==> src/rtl/nrs_cinit_ctrl.sv <==
// NB-IoT NRS scrambling seed sequencer. Builds c_init with a single shared
// registered adder: three adds for A = 7(ns+1)+l+1, then an 8-step Horner multiply by 2N_ID+1.
module nrs_cinit_ctrl #(
    parameter int WIDTH   = 18,
    parameter int NS_W    = 5,
    parameter int L_W     = 3,
    parameter int NID_W   = 9,
    parameter int CINIT_W = WIDTH + 10
) (
    input  logic               clk,
    input  logic               rst,
    input  logic               start,
    input  logic [NS_W-1:0]    ns,
    input  logic [L_W-1:0]     l,
    input  logic [NID_W-1:0]   nid,
    output logic [WIDTH-1:0]   add_a,
    output logic [WIDTH-1:0]   add_b,
    output logic               add_en,
    input  logic [WIDTH-1:0]   add_sum,
    output logic               busy,
    output logic [CINIT_W-1:0] cinit_out,
    output logic               cinit_valid
);

    localparam logic [2:0] IDLE  = 3'd0;
    localparam logic [2:0] A0    = 3'd1;
    localparam logic [2:0] A1    = 3'd2;
    localparam logic [2:0] A2    = 3'd3;
    localparam logic [2:0] LATCH = 3'd4;
    localparam logic [2:0] MUL   = 3'd5;
    localparam logic [2:0] FIN   = 3'd6;

    logic [2:0]       state;
    logic [NS_W-1:0]  ns_r;
    logic [L_W-1:0]   l_r;
    logic [NID_W-1:0] nid_r;
    logic [7:0]       mreg;
    logic [2:0]       bit_i;

    logic [NS_W:0]    nsp1;
    logic [L_W:0]     lp1;
    logic [NID_W:0]   m_val;

    assign nsp1  = {1'b0, ns_r} + 1'b1;
    assign lp1   = {1'b0, l_r} + 1'b1;
    assign m_val = {nid_r, 1'b1};
    assign busy  = (state != IDLE);

    always_ff @(posedge clk or negedge rst) begin
        if (!rst) begin
            state       <= IDLE;
            ns_r        <= '0;
            l_r         <= '0;
            nid_r       <= '0;
            mreg        <= '0;
            bit_i       <= '0;
            cinit_out   <= '0;
            cinit_valid <= 1'b0;
        end else begin
            cinit_valid <= 1'b0;
            case (state)
                IDLE: begin
                    if (start) begin
                        ns_r  <= ns;
                        l_r   <= l;
                        nid_r <= nid;
                        state <= A0;
                    end
                end
                A0:    state <= A1;
                A1:    state <= A2;
                A2:    state <= LATCH;
                LATCH: begin
                    // A never exceeds 8 bits, so only its low byte drives the multiply
                    mreg  <= add_sum[7:0];
                    bit_i <= 3'd7;
                    state <= MUL;
                end
                MUL: begin
                    bit_i <= bit_i - 3'd1;
                    if (bit_i == 3'd0) begin
                        state <= FIN;
                    end
                end
                FIN: begin
                    cinit_out   <= CINIT_W'({add_sum, m_val});
                    cinit_valid <= 1'b1;
                    state       <= IDLE;
                end
                default: state <= IDLE;
            endcase
        end
    end

    // Adder operands; the first Horner step starts from zero instead of the stale sum
    always_comb begin
        add_en = 1'b0;
        add_a  = '0;
        add_b  = '0;
        case (state)
            A0: begin
                add_en = 1'b1;
                add_a  = WIDTH'({nsp1, 2'b00});
                add_b  = WIDTH'({nsp1, 1'b0});
            end
            A1: begin
                add_en = 1'b1;
                add_a  = add_sum;
                add_b  = WIDTH'(nsp1);
            end
            A2: begin
                add_en = 1'b1;
                add_a  = add_sum;
                add_b  = WIDTH'(lp1);
            end
            MUL: begin
                add_en = 1'b1;
                add_a  = (bit_i == 3'd7) ? '0 : {add_sum[WIDTH-2:0], 1'b0};
                add_b  = mreg[bit_i] ? WIDTH'(m_val) : '0;
            end
            default: begin
                add_en = 1'b0;
            end
        endcase
    end

endmodule

==> config.mk <==
export PLATFORM = ihp-sg13g2
export DESIGN_NAME = nrs_cinit_ctrl
export DESIGN_NICKNAME = d
export VERILOG_FILES = /design/src/rtl/nrs_cinit_ctrl.sv
export SDC_FILE = /design/constraint.sdc
export NUM_CORES = 1
export LEC_CHECK = 0
export BUFFER_PORTS_ARGS = -buffer_cell sg13g2_buf_1
export CORE_UTILIZATION = 29
export DETAILED_ROUTE_END_ITERATION = 10
export MAX_ROUTING_LAYER = Metal4
export SYNTH_ARGS = -nofsm -noshare
export SYNTH_HDL_FRONTEND = slang
export SYNTH_SLANG_ARGS = --single-unit
==> constraint.sdc <==
create_clock -name clk -period 1.35 [get_ports clk]
set_input_delay 0.27 -clock clk [delete_from_list [all_inputs] [get_ports clk]]
set_output_delay 0.27 -clock clk [all_outputs]
set_load 0.005 [all_outputs]
Word level (Yosys, flattened, before mapping)
Index checks and enable logic that the tools add are counted.
{"block": "classes", "addsub": 3, "n_mul": 0, "n_div": 0, "order_cmp": 1, "n_eq_ne": 9, "shift": 0, "n_mux": 12, "n_bitwise": 0, "n_reduce_logical": 8}
{"operator": "18-bit case mux with 3 select lines", "n": 1}
{"operator": "10-bit case mux with 4 select lines", "n": 1}
{"operator": "18-bit 2-to-1 mux", "n": 1}
{"operator": "3-bit case mux with 6 select lines", "n": 1}
{"operator": "3-bit == test (second input constant)", "n": 4}
{"operator": "10-bit 2-to-1 mux", "n": 1}
{"operator": "5-bit by 1-bit adder with 6-bit output (second input constant)", "n": 1}
{"operator": "3-bit by 2-bit == test with 1-bit output (second input constant)", "n": 2}
{"operator": "3-bit zero test", "n": 2}
{"operator": "3-bit 2-to-1 mux", "n": 2}
{"operator": "3-bit case mux with 2 select lines", "n": 1}
{"operator": "3-bit by 1-bit adder with 4-bit output (second input constant)", "n": 1}
{"operator": "3-bit by 4-bit less-than comparator with 1-bit output (second input constant)", "n": 1}
{"operator": "2-bit != test (second input constant)", "n": 2}
{"operator": "2-bit AND reduction", "n": 2}
{"operator": "4-bit OR reduction", "n": 1}
{"operator": "1-bit binary-select mux with 3-bit select", "n": 1}
{"operator": "3-bit by 1-bit == test with 1-bit output (second input constant)", "n": 1}
{"operator": "1-bit 2-to-1 mux", "n": 3}
{"operator": "3-bit nonzero test", "n": 1}
{"operator": "3-bit by 1-bit subtractor with 3-bit output (second input constant)", "n": 1}
{"operator": "2-bit nonzero test", "n": 1}
{"operator": "2-bit OR reduction", "n": 1}
{"block": "totals", "ff_bits": 60, "latch_bits": 0, "ramBits": 0, "rom_bits": 0, "output_inout_bits": 67, "elab_cells": 41, "memories": 0}

Depth between registers and ports, before layout
Gate-level depths: netlist of the first run.
{"block": "logic_depth", "depth_word": 4, "ltp_mapped": 7, "mapped_depth_nobuf": 5}

Least setup slack after synthesis of the first run
No wires, ideal clock.
{"block": "synth_path", "path_kind": "flip-flop to output port", "from": "reg state[0]", "to": "out add_a[10]", "arrival_time_ns": 0.822, "required_time_ns": 1.080, "slack_ns": 0.258, "path_stages_with_launch": 8, "path_buffers": 2, "cell_sequence": "dfrbpq_1 -> buf_8 -> nor2b_2 -> nand2_2 -> a21oi_2 -> buf_8 -> a22oi_1 -> inv_1"}
{"block": "synth_between", "elab_chain_cells": 3, "elab_cells_between_ends": 6, "classes_between": "eq/ne: 4; mux: 1; reduce/logical: 1"}
{"item": "from (decl)", "line": "33", "source": "logic [2:0] state;"}
{"item": "from (signal assigned)", "line": "51", "source": "state <= IDLE;"}
{"item": "from (signal assigned)", "line": "67", "source": "state <= A0;"}
{"item": "from (signal assigned)", "line": "70", "source": "A0: state <= A1;"}
{"item": "3-bit by 2-bit == test with 1-bit output", "line": "100", "source": "case (state)"}
{"item": "2-bit OR reduction (no line)"}
{"item": "18-bit case mux with 3 select lines *", "line": "100"}
{"item": "to (decl)", "line": "16", "source": "output logic [WIDTH-1:0] add_a,"}
Mark *: on every way between the ends. The rest lies on a longest branch, timed or not.

Final worst setup path of the first run
{"block": "layout_path", "from": "reg bit_i[2]", "to": "out add_b[1]"}
{"block": "layout_between", "elab_chain_cells": 4}
{"item": "from (decl)", "line": "38", "source": "logic [2:0] bit_i;"}
{"item": "from (signal assigned)", "line": "80", "source": "bit_i <= bit_i - 3'd1;"}
{"item": "1-bit binary-select mux with 3-bit select", "line": "119", "source": "add_b = mreg[bit_i] ? WIDTH'(m_val) : '0;"}
{"item": "1-bit 2-to-1 mux (not written as such)", "line": "119"}
{"item": "10-bit 2-to-1 mux", "line": "119"}
{"item": "10-bit case mux with 4 select lines", "line": "100"}
{"item": "to (decl)", "line": "17", "source": "output logic [WIDTH-1:0] add_b,"}
No other way between the ends. The select of a mux whose other input is x is not followed.

==> flow_summary.json, run 1 <==
{
  "status": "complete, but fails checks",
  "violations": "max-fanout violations, negative setup slack",
  "cp.required_ns": 1.08,
  "root_buffer": "buf_4",
  "vias_per_cell": 5.63,
  "power_density_mw_per_mm2": 1180,
  "fmax_mhz": 638,
  "setup_tns_ns": -3.26,
  "cap_violations": 0,
  "io_pins": 105,
  "metal4_usage": 0,
  "worstPathArrival_ns": 1.30,
  "hold_violations": 0,
  "start_kind": "flop",
  "vias": 2445,
  "global_route.usage.metal2": 0.131,
  "die_w_um": 172,
  "dr_wl_metal4_um": 141,
  "ys.flop_type": "dfrbpq_1",
  "drt-metal2-wl_um": 6370,
  "fin_nets": 470,
  "report.final.slew_viol_count": 0,
  "seq_area_frac_synth": 0.541,
  "slew_headroom": 0.911,
  "clock_skew_ns": 0.00171,
  "grt_max_degree": 17,
  "avgSynthCellArea_um2": 20.3,
  "setup_viol": 27,
  "cp_max_fo": 7,
  "die_y_um": 172,
  "dpl.hpwl_um": 9930,
  "ys_seq_elements": 60,
  "port_buffers": 96,
  "initial_core_util": 0.301,
  "routed_wl_um": 12600,
  "drc": 0,
  "cp-end-kind": "output port",
  "synth_area_mm2": 0.00543,
  "ys_warn_count": 1,
  "wl_per_cell_um": 29.0,
  "num-fill-cells": 1122,
  "grt_pass1_wl_um": 18500,
  "fin_util": 0.393,
  "gp_congestion": 0.688,
  "diodes": 0,
  "post-route-min-period_ns": 1.57,
  "first_iter_violations": 65,
  "core_mm2": 0.0180,
  "rsz0062_at_grt": "true",
  "first_pass_iters": 6,
  "clock_latency_ns": 0.33,
  "ys_types": 32,
  "antenna_left": 0,
  "drv_fanout": 1,
  "track_usage": 0.0803,
  "grt-busiest-layer": "Metal2",
  "holdCritPathClass": "in2reg",
  "cts.sinks": 60,
  "path_clk_slew_ns": 0.03,
  "layout_setup_ws_ns": -0.218,
  "vdd_drop_max_uv": 6550,
  "h-tree-depth": 4,
  "leakagePower_nw": 731,
  "area_growth_pct": 30.6,
  "grt_pass1_vias": 2680,
  "dr_wl_metal3_um": 6060,
  "cts_tree": "built",
  "cts_buffers": 17,
  "dpl_worst_slack_ns": 0.0710,
  "drive_gt1_frac": 0.212,
  "whs_ns": 0.121,
  "core.rowCount": 35,
  "period_share": 1.16,
  "max_slew.worst_pin.slew_ns": 0.222,
  "clockBufferDepth": 2,
  "metal3_usage": 0.103,
  "antenna_found_initial": 0,
  "crit_type": "reg2out",
  "overflow": 0,
  "die-area_mm2": 0.0295,
  "design_area_mm2": 0.00709,
  "nWellTaps": 0,
  "netlist_instances": 267,
  "dpl_cell_area_mm2": 0.00629
}
## flip-flops by register name, indices dropped and copies added (netlist names)
name and flops:
nid_r 9, state 3, l_r 3, cinit_valid 1
ns_r 5, cinit_out 28, bit_i 3, mreg 8
## final timing paths
path	from	to	slack [ns]	depth (start not counted)
max	bit_i[2]	add_b[1]	-0.22	7
min	l[1]	l_r[1]	0.12	2
max reg2reg	state[0]	cinit_out[11]	0.13	6
min reg2reg	cinit_out[0]	cinit_out[0]	0.31	1
max in group asynchronous	rst	mreg[4]	0.75	3
min in group asynchronous	rst	nid_r[6]	0.29	1
## Yosys cell counts, types with 2 or more instances
library cell  count  area share
o21ai_1          12       0.020
nand2_1          16       0.021
nand2b_1         10       0.017
dfrbpq_1         60        0.54
nor2b_1           2      0.0033
xnor2_1           3      0.0080
buf_4             2      0.0053
xor2_1            3      0.0080
inv_1            18       0.018
nor3_1            4      0.0067
nand3_1           2      0.0033
buf_1             8       0.011
buf_2             3      0.0050
a21o_1            5       0.012
buf_8             7       0.030
nand4_1           2      0.0040
or2_1             2      0.0033
a221oi_1          3      0.0080
mux2_1           55        0.18
and2_1            6       0.010
a22oi_1          18       0.036
a21oi_1           8       0.013
nand2_2           3      0.0060
nor2_1            7      0.0094
## per-layer routing
metal,part of all wire,vias to the layer above
Metal3,0.48,42
Metal1,-,1296
Metal4,0.011,0
Metal2,0.51,1107
Metal5,0,-
## placed cells by master (no fill, tap or decap), types with 10 or more instances in the layout
master / netlist / layout
buf_2: 3 / 36
mux2_1: 55 / 55
dfrbpq_2: 0 / 10
buf_1: 8 / 110
inv_1: 18 / 22
o21ai_1: 12 / 12
a22oi_1: 18 / 18
nand2_1: 16 / 12
dfrbpq_1: 60 / 50
buf_8: 7 / 25
## kinds of logic (layout without fill, tap and decap cells)
| logic type | after synthesis | count (layout) | synth area share |
|---|---|---|---|
| DFF | 60 | 60 | 0.541 |
| and+or+nand+nor | 59 | 59 | 0.0952 |
| muxes | 55 | 55 | 0.184 |
| AOI/OAI and AO/OA | 47 | 47 | 0.0917 |
| buffers and inverters | 39 | 199 | 0.0708 |
| xor gates and xnor gates | 6 | 6 | 0.0160 |
| other | 1 | 8 | 0.00134 |
## stage by stage
| step | instances | power (mW) |
|---|---|---|
| 3_3_place_gp | 391 | 6.52 |
| 3_5_place_dp | 391 | 6.57 |
| 5_1_grt | 434 | 8.88 |
| 6_report | 434 | 8.37 |
| 2_1_floorplan | 274 | 5.60 |
| 4_1_cts | 424 | 8.19 |
## where the power goes
part / internal, mW / switching, mW / total (mW)
combinational: 1.66 / 1.29 / 2.94
sequential: 3.64 / 0.382 / 4.02
clock: 0.900 / 0.507 / 1.41
## what timing repair did
action	CTS	global route
setup endpoints to repair	28	29
pin swaps	17	9
gates resized for setup	38	27
setup buffers	12	10
hold buffers	0	0
cloned	0	0
hold endpoints to repair	0	0
## critical path: stages (launching register included)
cell	delay, ns
dfrbpq_2	0.21
nand2b_1	0.05
o21ai_1	0.05
a221oi_1	0.22
buf_1	0.13
nand2_2	0.09
o21ai_1	0.11
buf_2	0.11
## cell type report
cell class              count  area [um2]  area share
repair buffers            159        1430       0.201
multi-input cells         167        2130       0.301
clock buffers              17         392      0.0552
clock inverters             4        21.8     0.00307
flip-flops and latches     60        2960       0.417
inverters                  19         105      0.0148
tie cells                   8        58.1     0.00818
Note: power is estimated with default switching activity, not from simulation.
==> run 2: changes to the inputs <==
--- a/config.mk
+++ b/config.mk
@@ -8,7 +8,9 @@
 export BUFFER_PORTS_ARGS = -buffer_cell sg13g2_buf_1
 export CORE_UTILIZATION = 29
 export DETAILED_ROUTE_END_ITERATION = 10
+export GPL_TIMING_DRIVEN = 0
 export MAX_ROUTING_LAYER = Metal4
 export SYNTH_ARGS = -nofsm -noshare
 export SYNTH_HDL_FRONTEND = slang
 export SYNTH_SLANG_ARGS = --single-unit
+export TNS_END_PERCENT = 1
==> run 2 against run 1 <==
Compared with the run above: clock-buffer cell count stayed put; fmax is 4.8% lower; the run still ends with max-fanout violations, negative setup slack unresolved; via count is 0.49% higher; global-route usage is 0.35 points higher; sequential share of layout area is 0.95 points lower.
==> flow_summary.json, run 2 (same netlist as run 1, synthesis figures left out) <==
{
  "rsz0062_at_grt": "true",
  "io_pins": 105,
  "cp-end-kind": "output port",
  "layout_setup_ws_ns": -0.297,
  "nWellTaps": 0,
  "area_growth_pct": 33.0,
  "vias_per_cell": 5.77,
  "routed_wl_um": 13100,
  "clockBufferDepth": 2,
  "layout_commonest_cell": "buf_1",
  "vdd_drop_max_uv": 11200,
  "cts_tree": "built",
  "worst_hold_path.num_cells": 2,
  "status": "complete, but fails checks",
  "cp_max_fo": 6,
  "first_pass_iters": 4,
  "grt_max_degree": 17,
  "worstPathArrival_ns": 1.38,
  "h-tree-depth": 4,
  "port_buffers": 96,
  "post-route-min-period_ns": 1.65,
  "violations": "max-fanout violations, negative setup slack",
  "cap_violations": 0,
  "report.final.slew_viol_count": 0,
  "drv_fanout": 1,
  "cts_buffers": 17,
  "gp_congestion": 0.686,
  "die_w_um": 172,
  "drive_gt1_frac": 0.202,
  "initial_core_util": 0.301,
  "path_clk_slew_ns": 0.03,
  "crit_type": "reg2out",
  "grt_pass1_vias": 2703,
  "holdCritPathClass": "in2reg",
  "leakagePower_nw": 731,
  "cts.sinks": 60,
  "clock_skew_ns": 0.00465,
  "dpl.hpwl_um": 10400,
  "setup_tns_ns": -6.71,
  "core.rowCount": 35,
  "antenna_left": 0,
  "grt-busiest-layer": "Metal2",
  "crit_start": "bit_i[2]",
  "vias": 2457,
  "dpl.cell_count": 392,
  "largest_reg_flops": 28,
  "reg_top3": "cinit_out: 28 flops, nid_r: 9 flops, mreg: 8 flops",
  "grt_pass1_wl_um": 19300,
  "fmax_mhz": 607,
  "power.total_mw": 8.56,
  "max_slew.worst_pin.slew_ns": 0.239,
  "die-area_mm2": 0.0295,
  "slew_headroom": 0.905,
  "start_kind": "flop",
  "overflow": 0,
  "track_usage": 0.0838,
  "power_density_mw_per_mm2": 1190,
  "design_area_mm2": 0.00722,
  "fin_nets": 462,
  "layout_common_cells": "buf_1 (100), dfrbpq_1 (58), mux2_1 (55), buf_2 (32), buf_8 (26)",
  "die_y_um": 172,
  "core_mm2": 0.0180,
  "hold_path.startpoint": "ns[0]",
  "postCtsHoldBufs": 0,
  "cp.required_ns": 1.08,
  "global_route.usage.metal2": 0.137,
  "dpl_cell_area_mm2": 0.00634,
  "regToRegStartpoint": "state[0]",
  "metal4_usage": 0.000923,
  "num-fill-cells": 1099,
  "setup_viol": 28,
  "largest_register": "cinit_out",
  "drc": 0,
  "stdcell_count": 426,
  "wl_per_cell_um": 30.8,
  "metal3_usage": 0.107,
  "clock_latency_ns": 0.33,
  "hold_violations": 0,
  "diodes": 0,
  "first_iter_violations": 107,
  "antenna_found_initial": 0,
  "reg2regPathDepth": 9,
  "period_share": 1.22,
  "root_buffer": "buf_4"
}
-- run 2: report_power, final --
part / total, mW / switching, mW / internal [mW]
combinational: 3.14 / 1.32 / 1.81
sequential: 4.00 / 0.390 / 3.61
clock: 1.42 / 0.522 / 0.900
-- run 2: repair_timing --
item	CTS	global route
endpoints found under the setup margin	49	38
setup buffers	12	2
pin swaps	22	7
resized for setup	62	12
-- run 2: final timing paths --
path	to	slack (ns)
worst max-delay path	add_b[4]	-0.30
worst min-delay path	ns_r[0]	0.12
worst max register to register	cinit_out[18]	0.11
worst min register to register	cinit_out[0]	0.31
max in group asynchronous	cinit_out[9]	0.55
min in group asynchronous	mreg[1]	0.43
-- run 2: per-layer routing --
metal,vias up,wire length [um]
Metal5,-,0
Metal2,1134,6510
Metal1,1283,-
Metal4,0,227
Metal3,40,6400
-- run 2: cell type report --
cell class	count	area [um2]	area share
Multi-Input combinational cell	167	2140	0.296
Clock inverter	4	21.8	0.00301
Inverter	19	105	0.0146
Tie cell	8	58.1	0.00804
Sequential cell	60	2940	0.407
Buffer	20	316	0.0437
Timing Repair Buffer	131	1250	0.173
Clock buffer	17	392	0.0542
-- run 2: critical path: stages (launching register included) --
cell and delay, ns:
dfrbpq_1 0.18, buf_8 0.08, buf_2 0.08, nand2b_1 0.04
o21ai_1 0.06, a221oi_1 0.20, and2_2 0.21, a21o_1 0.13
buf_2 0.08
-- run 2: metrics by stage --
stage	util	hold slack, ns	setup WS [ns]
3_5_place_dp	0.352	0.296	-0.461
6_report	0.401	0.124	-0.297
4_1_cts	0.400	0.106	-0.342
3_3_place_gp	0.343	0.295	-0.668
5_1_grt	0.401	0.0899	-0.424
2_1_floorplan	-	0.295	0.258
==> run 3: changes to the inputs <==
--- a/config.mk
+++ b/config.mk
@@ -10,6 +10,7 @@
 export DETAILED_ROUTE_END_ITERATION = 10
 export GPL_TIMING_DRIVEN = 0
 export MAX_ROUTING_LAYER = Metal4
+export PLACE_DENSITY = 0.59
 export SYNTH_ARGS = -nofsm -noshare
 export SYNTH_HDL_FRONTEND = slang
 export SYNTH_SLANG_ARGS = --single-unit
==> run 3 against run 2 <==
Compared with the run above: fmax shrank 1.1%; first-iteration DRC count fell by 5.6%; critical path depth fell by 1; non-clock buffer count down 2; flip-flop and latch count did not move; critical endpoint is now add_b[3]; global-route usage about the same; largest power group unchanged; clock power hardly changed; final area down 0.45%; the flow still finishes with violations (max-fanout violations, negative setup slack); core utilization is 0.18 points lower.
==> flow_summary.json, run 3 (same netlist as run 1, synthesis figures left out) <==
{
  "crit_type": "reg2out",
  "worst_hold_path.num_cells": 2,
  "sw_frac_of_total": 0.258,
  "grt_pass1_wl_um": 19200,
  "drc": 0,
  "core.rowCount": 35,
  "clock_power_share": 0.166,
  "layout_setup_ws_ns": -0.314,
  "cp_max_fo": 6,
  "holdCritPathClass": "in2reg",
  "vias": 2429,
  "vias_per_cell": 5.73,
  "hold_end": "nid_r[5]",
  "worstPathArrival_ns": 1.39,
  "hold_violations": 0,
  "rsz0062_at_grt": "true",
  "max_slew.worst_pin.slew_ns": 0.266,
  "h-tree-depth": 4,
  "layout_commonest_cell": "buf_1",
  "period_share": 1.23,
  "reg_top3": "cinit_out: 28 flops, nid_r: 9 flops, mreg: 8 flops",
  "fmax_mhz": 601,
  "post-route-min-period_ns": 1.66,
  "routed_wl_um": 13000,
  "port_buffers": 96,
  "report.final.slew_viol_count": 0,
  "grt_pass1_vias": 2637,
  "largest_reg_flops": 28,
  "dpl.hpwl_um": 10400,
  "first_pass_iters": 4,
  "setup_viol": 28,
  "seq_power_share": 0.469,
  "core_mm2": 0.0180,
  "nWellTaps": 0,
  "p_int_mw": 6.33,
  "cts.sinks": 60,
  "layout_common_cells": "buf_1 (102), dfrbpq_1 (57), mux2_1 (55), buf_2 (29), buf_8 (23)",
  "die_y_um": 172,
  "leakagePower_nw": 729,
  "combPwrFrac": 0.365,
  "first_iter_violations": 101,
  "largest_register": "cinit_out",
  "io_pins": 105,
  "wl_per_cell_um": 30.7,
  "stdcell_count": 424,
  "path_clk_slew_ns": 0.03,
  "reg2regPathDepth": 8,
  "status": "complete, but fails checks",
  "cp.required_ns": 1.08,
  "drive_gt1_frac": 0.191,
  "cap_violations": 0,
  "antenna_left": 0,
  "violations": "max-fanout violations, negative setup slack",
  "r2r_end": "cinit_out[20]",
  "cts_tree": "built",
  "initial_core_util": 0.301,
  "fin_util": 0.399,
  "root_buffer": "buf_4",
  "clock_skew_ns": 0.0121,
  "diodes": 0,
  "power_density_mw_per_mm2": 1190,
  "cts_buffers": 17,
  "cp-end-kind": "output port",
  "area_growth_pct": 32.4,
  "drv_fanout": 1,
  "slew_headroom": 0.894,
  "die-area_mm2": 0.0295,
  "power.switching_mw": 2.20,
  "clockBufferDepth": 2,
  "num-fill-cells": 1124,
  "fin_nets": 460,
  "start_kind": "flop",
  "die_w_um": 172,
  "dpl.cell_count": 392,
  "grt_max_degree": 17,
  "postCtsHoldBufs": 0,
  "track_usage": 0.0842,
  "antenna_found_initial": 0,
  "gp_congestion": 0.680,
  "dpl_worst_slack_ns": -0.437,
  "vdd_drop_max_uv": 16300,
  "rrSetupSlack_ns": 0.10,
  "overflow": 0,
  "regToRegStartpoint": "state[0]",
  "hold_path.startpoint": "nid[5]",
  "clock_latency_ns": 0.34
}
[run 3: cell count changes in the layout (fill, tap and decap cells not counted)]
cell	previous run	this run
buf_1	100	102
buf_16	6	7
buf_2	32	29
buf_4	4	5
buf_8	26	23
dfrbpq_1	58	57
dfrbpq_2	2	3
nand2_1	13	14
nand2_2	6	5
nor3_1	3	4
nor3_2	1	0
[run 3: through the flow]
| stage | power [mW] | setup TNS (ns) | hold WS (ns) | cell area (um2) |
|---|---|---|---|---|
| 3_5_place_dp | 6.66 | -10.0 | 0.300 | 6340 |
| 3_3_place_gp | 6.55 | -38.89 | 0.294 | 6180 |
| 2_1_floorplan | 5.60 | 0 | 0.295 | 5480 |
| 6_report | 8.53 | -7.51 | 0.129 | 7190 |
| 4_1_cts | 8.57 | -8.32 | 0.111 | 7150 |
| 5_1_grt | 9.03 | -11.15 | 0.101 | 7190 |
[run 3: power by group through the flow]
stage | clock network, mW | registers (mW) | logic [mW]
floorplan | 0 | 3.93 | 1.68
global placement | 0 | 4.00 | 2.55
detailed placement | 0 | 4.02 | 2.64
CTS | 1.44 | 4.02 | 3.10
global route | 1.54 | 4.10 | 3.39
finish | 1.42 | 4.00 | 3.11
[run 3: worst max path at each step]
| stage | start | to | slack, ns |
|---|---|---|---|
| CTS | bit_i[2] | add_b[3] | -0.34 |
| detailed placement | state[0] | add_a[8] | -0.44 |
| floorplan | state[0] | add_a[10] | 0.26 |
| finish | bit_i[2] | add_b[3] | -0.31 |
| global route | bit_i[2] | add_b[1] | -0.46 |
| global placement | rst | cinit_out[15] | -0.66 |
[run 3: final cells by class]
| class | count | area, um2 | area share |
|---|---|---|---|
| buffer | 19 | 292 | 0.0406 |
| clock inverter | 4 | 21.8 | 0.00303 |
| tie | 8 | 58.1 | 0.00807 |
| timing repair buffer | 130 | 1250 | 0.174 |
| sequential | 60 | 2940 | 0.409 |
| inverter | 19 | 105 | 0.0146 |
| multi-input combinational | 167 | 2130 | 0.296 |
| clock buffer | 17 | 392 | 0.0545 |
[run 3: worst max-delay path: stages (launching register included)]
cell	delay, ns
dfrbpq_2	0.21
buf_16	0.08
mux2_1	0.14
nor2_2	0.03
a221oi_1	0.16
and2_2	0.22
a21o_1	0.13
buf_2	0.08
[run 3: layer usage]
metal,share of wire,wire (um),GRT usage
Metal2,0.51,6630,0.145
Metal3,0.48,6200,0.102
Metal4,0.015,194,0
Metal5,0,0,-
[run 3: timing repair]
item | 4_1_cts | 5_1_grt
endpoints found under the setup margin | 41 | 46
setup buffers | 11 | 1
gates resized for setup | 58 | 11
endpoints found under the hold margin | 0 | 0
pin swaps | 20 | 5
